**config.mk**
```make
export PLATFORM = asap7
export DESIGN_NAME = voice_scheduler
export DESIGN_NICKNAME = d
export VERILOG_FILES = /design/src/rtl/voice_pkg.sv /design/src/rtl/voice_age_tracker.sv /design/src/rtl/voice_scheduler.sv
export SDC_FILE = /design/constraint.sdc
export NUM_CORES = 1
export LEC_CHECK = 0
export BUFFER_PORTS_ARGS = -buffer_cell BUFx2_ASAP7_75t_R
export CORE_MARGIN = 1
export CORE_UTILIZATION = 30
export CORNER = BC
export CTS_CLUSTER_SIZE = 40
export DETAILED_ROUTE_END_ITERATION = 6
export GPL_ROUTABILITY_DRIVEN = 0
export PLACE_DENSITY_LB_ADDON = 0.12
export SLEW_MARGIN = 20
export SYNTH_ARGS = -nofsm -noshare
export SYNTH_HDL_FRONTEND = slang
export SYNTH_SLANG_ARGS = --single-unit
export TNS_END_PERCENT = 30
```
**constraint.sdc**
```tcl
# times in ps, capacitances in fF
create_clock -name clk -period 710 [get_ports clk]
set_clock_uncertainty 20 [all_clocks]
set_input_delay 177.5 -clock clk [delete_from_list [all_inputs] [get_ports clk]]
set_output_delay 177.5 -clock clk [all_outputs]
set_load 0.5 [all_outputs]
```
**src/rtl/voice_pkg.sv**
```systemverilog
// rtl/voice_pkg.sv - shared types and constants for the voice scheduler
package voice_pkg;

    typedef enum logic [1:0] {
        ST_IDLE   = 2'd0,
        ST_SEARCH = 2'd1,
        ST_APPLY  = 2'd2,
        ST_GAP    = 2'd3
    } state_t;

    localparam int TARGET_W = 16;
    localparam int NOTE_W   = 7;
    localparam int FS_MSB   = 15;
    localparam int STEP_W   = 3;

    function automatic int rank_w(input int num_voices);
        return (num_voices > 1) ? $clog2(num_voices) : 1;
    endfunction

endpackage

```
**src/rtl/voice_age_tracker.sv**
```systemverilog
// rtl/voice_age_tracker.sv - per-voice age ranks (0 = newest), kept as a permutation
module voice_age_tracker #(
    parameter int NUM_VOICES = 4
) (
    input  logic                                     clk,
    input  logic                                     rst_n,
    input  logic                                     touch,
    input  logic [$clog2(NUM_VOICES)-1:0]            touch_idx,
    output logic [$clog2(NUM_VOICES)-1:0]            oldest_idx,
    output logic [NUM_VOICES*$clog2(NUM_VOICES)-1:0] ranks
);
    localparam int RW = $clog2(NUM_VOICES);

    logic [RW-1:0] rank [NUM_VOICES];
    logic [RW-1:0] touched_rank;

    assign touched_rank = rank[touch_idx];

    // Touched voice becomes newest; only voices younger than it age by one.
    always_ff @(posedge clk or negedge rst_n) begin
        if (!rst_n) begin
            for (int v = 0; v < NUM_VOICES; v++) rank[v] <= RW'(v);
        end else if (touch) begin
            for (int v = 0; v < NUM_VOICES; v++) begin
                if (RW'(v) == touch_idx)
                    rank[v] <= '0;
                else if (rank[v] < touched_rank)
                    rank[v] <= rank[v] + 1'b1;
            end
        end
    end

    always_comb begin
        oldest_idx = '0;
        ranks      = '0;
        for (int v = 0; v < NUM_VOICES; v++) begin
            if (rank[v] == RW'(NUM_VOICES - 1)) oldest_idx = RW'(v);
            ranks[v*RW +: RW] = rank[v];
        end
    end

endmodule

```
**src/rtl/voice_scheduler.sv**
```systemverilog
// rtl/voice_scheduler.sv - note-on/off voice allocator; VOICE_STEAL_EN enables stealing the oldest held voice
module voice_scheduler
    import voice_pkg::*;
#(
    parameter int NUM_VOICES = 4,
    parameter int RETRIG_GAP = 8
) (
    input  logic                           clk,
    input  logic                           rst_n,
    input  logic                           cmd_valid,
    output logic                           cmd_ready,
    input  logic                           cmd_on,
    input  logic [NOTE_W-1:0]              cmd_note,
    input  logic [TARGET_W-1:0]            cmd_target,
    input  logic [NUM_VOICES-1:0]          voice_running,
    output logic [NUM_VOICES-1:0]          voice_gate,
    output logic [TARGET_W*NUM_VOICES-1:0] voice_target,
    output logic                           dropped
);
    localparam int IW = $clog2(NUM_VOICES);
    localparam int CW = $clog2(RETRIG_GAP + 1);
`ifdef VOICE_STEAL_EN
    localparam bit STEAL_EN = 1'b1;
`else
    localparam bit STEAL_EN = 1'b0;
`endif

    state_t                state, state_nxt;
    logic                  ready_q;
    logic                  on_q;
    logic [NOTE_W-1:0]     note_q;
    logic [TARGET_W-1:0]   tgt_q;
    logic [NUM_VOICES-1:0] gate;
    logic [TARGET_W-1:0]   target [NUM_VOICES];
    logic [NOTE_W-1:0]     note   [NUM_VOICES];
    logic                  hit_f, free_f, rel_f;
    logic [IW-1:0]         hit_i, free_i, rel_i, old_i;
    logic                  s_hit_f, s_free_f, s_rel_f;
    logic [IW-1:0]         s_hit_i, s_free_i, s_rel_i, s_best;
    logic [IW-1:0]         sel, gap_sel, oldest_idx;
    logic [CW-1:0]         gap_cnt;
    logic                  can_alloc, do_gap, touch;
    logic [NUM_VOICES*IW-1:0] ranks;

    voice_age_tracker #(.NUM_VOICES(NUM_VOICES)) u_age (
        .clk        (clk),
        .rst_n      (rst_n),
        .touch      (touch),
        .touch_idx  (sel),
        .oldest_idx (oldest_idx),
        .ranks      (ranks)
    );

    // Lowest-index hit/free found by scanning downward; rel keeps the oldest rank.
    always_comb begin
        s_hit_f = 1'b0; s_hit_i = '0;
        s_free_f = 1'b0; s_free_i = '0;
        s_rel_f = 1'b0; s_rel_i = '0; s_best = '0;
        for (int v = NUM_VOICES - 1; v >= 0; v--) begin
            if (gate[v] && note[v] == note_q) begin s_hit_f = 1'b1; s_hit_i = IW'(v); end
            if (!gate[v] && !voice_running[v]) begin s_free_f = 1'b1; s_free_i = IW'(v); end
        end
        for (int v = 0; v < NUM_VOICES; v++) begin
            if (!gate[v] && voice_running[v] && (!s_rel_f || ranks[v*IW +: IW] > s_best)) begin
                s_rel_f = 1'b1;
                s_rel_i = IW'(v);
                s_best  = ranks[v*IW +: IW];
            end
        end
    end

    always_comb begin
        sel = old_i;
        if (rel_f)  sel = rel_i;
        if (free_f) sel = free_i;
        if (hit_f)  sel = hit_i;
        can_alloc = hit_f || free_f || rel_f || STEAL_EN;
        do_gap    = hit_f || !(free_f || rel_f);
        touch     = (state == ST_APPLY) && on_q && can_alloc;
    end

    always_ff @(posedge clk or negedge rst_n) begin
        if (!rst_n) state <= ST_IDLE;
        else        state <= state_nxt;
    end

    always_comb begin
        state_nxt = state;
        case (state)
            ST_IDLE:   if (cmd_valid && cmd_ready) state_nxt = ST_SEARCH;
            ST_SEARCH: state_nxt = ST_APPLY;
            ST_APPLY:  state_nxt = (on_q && can_alloc && do_gap) ? ST_GAP : ST_IDLE;
            ST_GAP:    if (gap_cnt == '0) state_nxt = ST_IDLE;
            default:   state_nxt = ST_IDLE;
        endcase
    end

    always_comb begin
        cmd_ready = ready_q && (state == ST_IDLE);
        dropped   = (state == ST_APPLY) && on_q && !can_alloc;
    end

    always_ff @(posedge clk or negedge rst_n) begin
        if (!rst_n) begin
            ready_q <= 1'b0;
            on_q    <= 1'b0;
            note_q  <= '0;
            tgt_q   <= '0;
            gate    <= '0;
            hit_f   <= 1'b0; free_f <= 1'b0; rel_f <= 1'b0;
            hit_i   <= '0;   free_i <= '0;   rel_i <= '0; old_i <= '0;
            gap_sel <= '0;
            gap_cnt <= '0;
            for (int v = 0; v < NUM_VOICES; v++) begin
                target[v] <= '0;
                note[v]   <= '0;
            end
        end else begin
            ready_q <= 1'b1;
            if (state == ST_IDLE && cmd_valid && cmd_ready) begin
                on_q   <= cmd_on;
                note_q <= cmd_note;
                tgt_q  <= cmd_target;
            end
            if (state == ST_SEARCH) begin
                hit_f <= s_hit_f;  hit_i  <= s_hit_i;
                free_f <= s_free_f; free_i <= s_free_i;
                rel_f <= s_rel_f;  rel_i  <= s_rel_i;
                old_i <= oldest_idx;
            end
            if (state == ST_APPLY) begin
                if (!on_q) begin
                    if (hit_f) gate[hit_i] <= 1'b0;
                end else if (can_alloc) begin
                    target[sel] <= tgt_q;
                    note[sel]   <= note_q;
                    gate[sel]   <= !do_gap;
                    gap_sel     <= sel;
                    gap_cnt     <= CW'(RETRIG_GAP - 1);
                end
            end
            if (state == ST_GAP) begin
                if (gap_cnt == '0) gate[gap_sel] <= 1'b1;
                else               gap_cnt <= gap_cnt - 1'b1;
            end
        end
    end

    assign voice_gate = gate;
    for (genvar v = 0; v < NUM_VOICES; v++) begin : g_tgt
        assign voice_target[v*TARGET_W +: TARGET_W] = target[v];
    end

endmodule

```
# Word-level counts from Yosys, hierarchy flattened
# Index checks and enable logic that the tools add are counted.
[classes]
n_addsub = 5
magnitude_cmp = 15
n_eq_ne = 15
mux = 71
bitwise = 4
reduce_logical = 62
[ops]
columns = ["operator", "n"]
rows = [
  ["$bwmux 64", 1],
  ["$mux 2", 31],
  ["$mux 4", 11],
  ["$demux 16 s2", 1],
  ["$bwmux 28", 1],
  ["$eq 7x7->1", 4],
  ["$logic_and 1x1->1", 28],
  ["$mux 1", 17],
  ["$mux 16", 1],
  ["$demux 7 s2", 1],
  ["$logic_not 1->1", 14],
  ["$eq 2x2->1 const B", 5],
  ["$reduce_and 2->1", 5],
  ["$lt 2x3->1 const B", 3],
  ["$add 2x1->2 const B", 4],
  ["$lt 2x2->1", 4],
  ["$pmux 2 s4", 1],
  ["$reduce_bool 2->1", 4],
  ["$logic_or 1x1->1", 7],
  ["$mux 7", 1],
  ["$demux 1 s2", 3],
  ["$ge 2x1->1 const B", 3],
  ["$gt 2x2->1", 3],
  ["$and 4x4->4", 1],
  ["16 further kinds", 18],
]
[totals]
regBits = 148
in_bits = 31
output_inout_bits = 70

# Longest topological paths before layout
# Gate-level depths: netlist of run 1.
[logic_depth]
ltp_word = 15
ltp_mapped = 9
ltp_nobuf = 7

# Modules after synthesis
# From an unflattened synthesis of run 1, not the netlist that was laid out.
[unflattened]
hier_cells = 755
area_unflattened_um2 = 112.368
[modules_own_cells]
columns = ["mod", "n_inst", "cells_per_inst", "area_each_um2", "seq_area_each_um2"]
rows = [
  ["voice_scheduler", 1, 686, 103.154, 53.071],
  ["voice_age_tracker", 1, 69, 9.215, 3.033],
]

# Least setup slack after synthesis of run 1
# No wires, ideal clock.
[synth_timing]
path_kind = "input to register"
from = "in voice_running[0]"
to = "reg rel_i[0]"
setup_time_ps = 15.0
t_arrival_ps = 325.3
t_required_ps = 675.0
setup_slack_ps = 349.7
path_stages = 7
path_cell_list = "NAND2x1 > OR5x1 > AND5x1 > OR4x1 > AO221x1 > AOI211x1 > AO221x1"
[synth_via]
elab_chain_cells = 14
word_cells_on_any_way = 22
classes_between = "3 x order compare; 9 x mux; 10 x reduce/logical"
[synth_lines]
columns = ["element", "line", "text"]
rows = [
  ["from (decl)", "voice_scheduler.sv:15", "input logic [NUM_VOICES-1:0] voice_running,"],
  ["$logic_and 1x1->1 (*)", "voice_scheduler.sv:64", "if (!gate[v] && voice_running[v] && (!s_rel_f || ranks[v*IW +: IW] > s_best)) begin"],
  ["$mux 2 or $mux 1 (tied branches)", "voice_scheduler.sv:64", ""],
  ["$gt 2x2->1 or $logic_not 1->1 (tied branches)", "voice_scheduler.sv:64", ""],
  ["$logic_or 1x1->1", "voice_scheduler.sv:64", ""],
  ["$logic_and 1x1->1", "voice_scheduler.sv:64", ""],
  ["$mux 2 or $mux 1 (tied branches)", "voice_scheduler.sv:64", ""],
  ["$gt 2x2->1 or $logic_not 1->1 (tied branches)", "voice_scheduler.sv:64", ""],
  ["$logic_or 1x1->1", "voice_scheduler.sv:64", ""],
  ["$logic_and 1x1->1", "voice_scheduler.sv:64", ""],
  ["$mux 2 or $mux 1 (tied branches)", "voice_scheduler.sv:64", ""],
  ["$gt 2x2->1 or $logic_not 1->1 (tied branches)", "voice_scheduler.sv:64", ""],
  ["$logic_or 1x1->1", "voice_scheduler.sv:64", ""],
  ["$logic_and 1x1->1", "voice_scheduler.sv:64", ""],
  ["$mux 2 (*)", "voice_scheduler.sv:64", ""],
  ["to (signal assigned)", "voice_scheduler.sv:128", "rel_f <= s_rel_f; rel_i <= s_rel_i;"],
  ["to (decl)", "voice_scheduler.sv:37", "logic [IW-1:0] hit_i, free_i, rel_i, old_i;"],
]
# Every way passes the cells marked *; elsewhere a longest branch is shown, timed or not.
# A chain may end at the register's enable or synchronous reset.

# Worst setup path after layout of run 1
[layout_timing]
from = "reg state[0]"
to = "out dropped"
[layout_via]
elab_chain_cells = 3
[layout_lines]
columns = ["element", "line", "text"]
rows = [
  ["from (decl)", "voice_scheduler.sv:28", "state_t state, state_nxt;"],
  ["from (signal assigned)", "voice_scheduler.sv:84", "else state <= state_nxt;"],
  ["$eq 2x2->1", "voice_scheduler.sv:100", "dropped = (state == ST_APPLY) && on_q && !can_alloc;"],
  ["$logic_and 1x1->1 (2 in series)", "voice_scheduler.sv:100", ""],
  ["to (decl)", "voice_scheduler.sv:18", "output logic dropped"],
]
# No other way between the ends.

==> results of run 1 <==
[stage by stage]
stage	worst slack [ps]	total power, µW	util (%)
5_1_grt	288	1890	35.8
4_1_cts	295	1830	35.8
2_1_floorplan	350	1340	-
3_5_place_dp	316	1510	34.2
6_report	300	1820	35.8
3_3_place_gp	321	1510	34.2
[final timing paths]
path	start	endpoint
max reg2reg	rel_f$_DFFE_PN0P_	u_age.ranks[4]$_DFFE_PN0P_
min reg2reg	voice_target[27]$_DFFE_PN0P_	voice_target[27]$_DFFE_PN0P_
max in group asynchronous	rst_n	note[7]$_DFFE_PN0P_
max	state[0]$_DFFE_PN0P_	dropped
min	voice_target[27]$_DFFE_PN0P_	voice_target[27]$_DFFE_PN0P_
min in group asynchronous	rst_n	voice_target[13]$_DFFE_PN0P_
[cell families (layout without fill, tap and decap cells)]
| family | after synthesis | after routing |
|---|---|---|
| AND/OR/NAND/NOR | 221 | 221 |
| AO/OA/AOI/OAI | 200 | 200 |
| buffers and inverters | 150 | 235 |
| flip-flops | 148 | 148 |
| XOR/XNOR | 28 | 28 |
| adder cells (fa/ha/maj) | 1 | 1 |
| other | 1 | 149 |
[registers in the layout (all words and copies together) (netlist names), 2 cells and up]
name	cells
voice_target	64
note	28
tgt_q	16
u_age.ranks	8
note_q	7
gap_cnt	4
voice_gate	4
free_i	2
gap_sel	2
hit_i	2
old_i	2
rel_i	2
state	2
[cell usage in the layout (no fill, tap or decap), drive strengths merged, types with 12 or more instances in the layout]
cell type / count
TIEHI: 149
DFFASRHQN: 148
BUF: 128
INV: 106
AND3: 99
AOI21: 91
AO21: 44
NAND2: 35
NOR2: 32
XOR2: 28
OA21: 19
AND2: 15
OR3: 12
[layout make-up]
cell class              count  area share (%)
tie cells                 149            4.92
multi-input cells         450            36.3
clock inverters             7           0.671
clock buffers              25            3.61
flip-flops and latches    148            42.3
well taps                 142            3.13
repair buffers            103            5.71
inverters                 100            3.32
[where the power goes]
part	internal (µW)	switching, µW
logic	388	381
clock network	192	132
registers	535	190
[per-layer routing]
layer,up-vias,routed length [µm],GRT usage [%]
M7,-,0,0
M4,69,181,2.52
M6,0,0,0
M2,4567,1220,18.2
M5,0,57,1.63
M3,352,1290,14.0
M1,2817,-,-
==> results.yml, run 1 <==
outcome:
  status: "finished clean"
grt:
  grt.total_usage_pct: 7.40
  grt.overflow.total: 0
  grt_max_degree: 75
  grt_pass1_wl_um: 4190
  grt_pass1_vias: 7190
clock_network:
  clk_path_buf_depth: 2
  path_clk_slew_ps: 12
  cts_tree: "built"
  clk_latency_ps: 65
  postCtsSetupBuffers: 0
  cts_resized: 0
  hold_buffers: 0
  cts_root_buf: "BUFx4"
  numCtsBuffers: 17
  htreeDepth: 4
  cts.sinks: 148
place:
  port_buffers: 100
  hpwlAfterDp_um: 1850
  placed_area_um2: 127
  place_inst: 1092
floorplan:
  dieHeight_um: 21.4
  start_util_pct: 30.4
  die_w_um: 21.4
  die-area_um2: 457
  num_rows: 71
  coreArea_um2: 371
  io_pins: 101
final_layout:
  multi_input_area_um2: 48.1
  fin_nets: 1000
  regArea_um2: 56.1
  drive_gt1_share_pct: 23.3
  n_antenna_cell: 0
  fin_area_um2: 133
  syn_to_final_growth_pct: 17.6
  fin_cells: 1124
  nFillCells: 1868
yosys:
  synthXorXnorAreaFrac_pct: 3.99
  synth_top_area_share_pct: 49.8
  synth_commonest_cells: "148 x DFFASRHQNx1, 99 x AND3x1, 99 x INVx1"
  synth_cells: 749
  yosysWarnings: 1
  ys_types: 39
  synth.most_common_cell: "DFFASRHQNx1"
  synth_compound_area_share_pct: 20.6
  ys_top_cells_by_area: "DFFASRHQNx1 50%, AOI21x1 9.4%, AND3x1 7.7%"
  synth_area_leader_cell: "DFFASRHQNx1"
  ys_ff_latch: 148
  avgSynthCellArea_um2: 0.150
  synth_comb_area_leader: "compound AO/OA/AOI/OAI gates"
  ys.flop_type: "DFFASRHQNx1"
  yosys.area_share.adder_pct: 0.116
  synthSimpleGateAreaFrac_pct: 18.0
  synth_seq_area_share_pct: 49.8
  async_reset_ff_share_pct: 100
  netlist_area_um2: 113
sta:
  hold_violations: 0
  setup_viol: 0
  tightest_slew_ps: 211
  hold_slack_ps: 19.2
  fin_crit_sh_pct: 57.8
  rsz0062_at_grt: "no"
  min_period_ps: 410
  finalSetupTns_ps: 0
  maxSlewViolCount: 0
  fmax_mhz: 2440
  slew_headroom_pct: 34.1
route:
  num_vias: 7805
  detail-route-antenna-nets: 0
  detail_route.wirelength_um: 2750
  detail_route.iter0.violations: 180
  wl_per_cell_um: 2.45
  drt-pass1-iter-count: 4
  viasPerCell: 6.94
  drc: 0
worst_setup_path:
  crit_required_ps: 513
  max_stage_delay_ps: 54
  cp_slowest_cell: "DFFASRHQNx1"
  cp.depth: 5
  crit_buf_inv: 3
  crit_family: "flip-flops"
  worstSetupStartpointType: "register"
  rrSetupSlack_ps: 312
  end_kind: "primary output"
  crit_top_cell: "INVx1"
  critical_path_class: "reg2out"
  path_max_fanout: 5
  critPathArrivalTime_ps: 213
  path_cells: "INVx1 > OR3x1 > INVx1 > AND4x1 > BUFx2"
  worstRegToRegCells: 7
pwr:
  ir_drop_uv: 2700
  power_density_nw_per_um2: 13700
  p_leak_uw: 0.0595
job:
  cap_violations: 0
min_path:
  min_delay_path_depth: 1
  hp-class: "reg2reg"
No activity file was read; power rests on OpenSTA's default activity.
==> inputs of run 2 (changes only) <==
Clock period 710 ps to 420 ps, I/O delays scaled along.
==> results.yml, run 2 (synthesis results as in run 1) <==
sta:
  finalSetupTns_ps: 0
  hold_violations: 0
  layout_setup_ws_ps: 79.3
  fin_crit_sh_pct: 81.1
  tightest_slew_ps: 161
  setup_viol: 0
  fmax_mhz: 2930
  maxSlewViolCount: 0
  slew_headroom_pct: 49.6
  min_period_ps: 341
  rsz0062_at_grt: "no"
  hold_slack_ps: 19.4
route:
  num_vias: 7763
  detail-route-antenna-nets: 0
  detail_route.wirelength_um: 2700
  wl_m4_um: 167
  m3_length_um: 1290
  viasPerCell: 6.85
  drc: 0
  wl_per_cell_um: 2.38
  detail_route.iter0.violations: 188
  wl_m2_um: 1190
  drt-pass1-iter-count: 3
clock_network:
  cts.sinks: 148
  postCtsSetupBuffers: 0
  hold_buffers: 0
  clk_latency_ps: 65
  htreeDepth: 4
  clk_path_buf_depth: 2
  numCtsBuffers: 17
  cts_resized: 0
  cts_tree: "built"
  path_clk_slew_ps: 14
  cts_root_buf: "BUFx4"
pwr:
  p_leak_uw: 0.0605
  power_density_nw_per_um2: 22800
  ir_drop_uv: 5070
final_layout:
  n_antenna_cell: 0
  largest_register_ffs: 64
  nFillCells: 1813
  most-common-layout-cells: "149 x TIEHIx1, 148 x DFFASRHQNx1, 99 x INVx1, 99 x AND3x1, 99 x BUFx2"
  fin_nets: 1009
  final_util_pct: 36.0
  syn_to_final_growth_pct: 18.5
  drive_gt1_share_pct: 24.0
  fin_cells: 1133
  final_common_cell: "TIEHIx1"
outcome:
  status: "finished clean"
grt:
  grt_pass1_vias: 6917
  grt.overflow.total: 0
  grt.total_usage_pct: 7.22
  grt_max_degree: 62
  grt_pass1_wl_um: 4060
worst_setup_path:
  crit_required_ps: 456
  path_max_fanout: 61
  r2r-start: "state[0]$_DFFE_PN0P_"
  critPathArrivalTime_ps: 376
  worstRegToRegCells: 7
  end_kind: "register"
  worstSetupStartpointType: "register"
  rrSetupSlack_ps: 79
  critical_path_class: "reg2reg"
  crit_start: "state[0]$_DFFE_PN0P_"
  timing.rr.end: "voice_target[24]$_DFFE_PN0P_"
floorplan:
  io_pins: 101
  die_w_um: 21.4
  num_rows: 71
  die-area_um2: 457
  coreArea_um2: 371
  start_util_pct: 30.4
  dieHeight_um: 21.4
min_path:
  min_to: "voice_target[55]$_DFFE_PN0P_"
  hp-class: "reg2reg"
  min_delay_path_depth: 1
  min_from: "voice_target[55]$_DFFE_PN0P_"
place:
  hpwlAfterDp_um: 1860
  place_inst: 1101
  port_buffers: 100
  pre_cts_ws_ps: 97.1
job:
  cap_violations: 0
==> run 2: final cells by class <==
cell class              instances  area [µm²]  share of cell area [%]
flip-flops and latches        148        56.1                    42.0
clock buffers                  20        3.95                    2.96
tie cells                     149        6.52                    4.88
multi-input cells             450        48.1                    36.0
clock inverters                12        1.75                    1.31
repair buffers                112        8.59                    6.43
inverters                     100        4.40                    3.30
well taps                     142        4.14                    3.10
==> run 2: worst max path at each step <==
stage	end	slack (ps)	depth (start not counted)
6_report	voice_target[24]$_DFFE_PN0P_	79	7
5_1_grt	voice_target[24]$_DFFE_PN0P_	68	7
3_3_place_gp	voice_target[52]$_DFFE_PN0P_	100	7
4_1_cts	dropped	76	5
2_1_floorplan	rel_i[0]$_DFFE_PN0P_	132	7
3_5_place_dp	voice_target[50]$_DFFE_PN0P_	97	7
==> run 2: worst max-delay path, stage by stage, from the launching register on <==
cell         delay [ps]
DFFASRHQNx1          54
INVx1                19
OR3x1                28
AO21x1               37
NAND2x2              45
BUFx3                48
AND3x1               29
AOI21x1               7
==> run 2: per-stage QoR <==
step,cell area [µm²],power (µW)
3_5_place_dp,128,2550
3_3_place_gp,128,2550
6_report,134,3040
2_1_floorplan,119,2270
5_1_grt,134,3170
4_1_cts,134,3070
==> run 2: routing by layer <==
metal / vias to the layer above / GRT usage, % / share of wire (%)
M3: 338 / 13.6 / 48
M7: - / 0 / 0
M1: 2835 / - / -
M2: 4518 / 17.6 / 44
M6: 0 / 0 / 0
M4: 72 / 2.46 / 6.2
M5: 0 / 1.76 / 2.2
==> run 2: power by group <==
part | internal [µW] | switching (µW)
Clock | 282 | 236
Combinational | 662 | 637
Sequential | 904 | 323
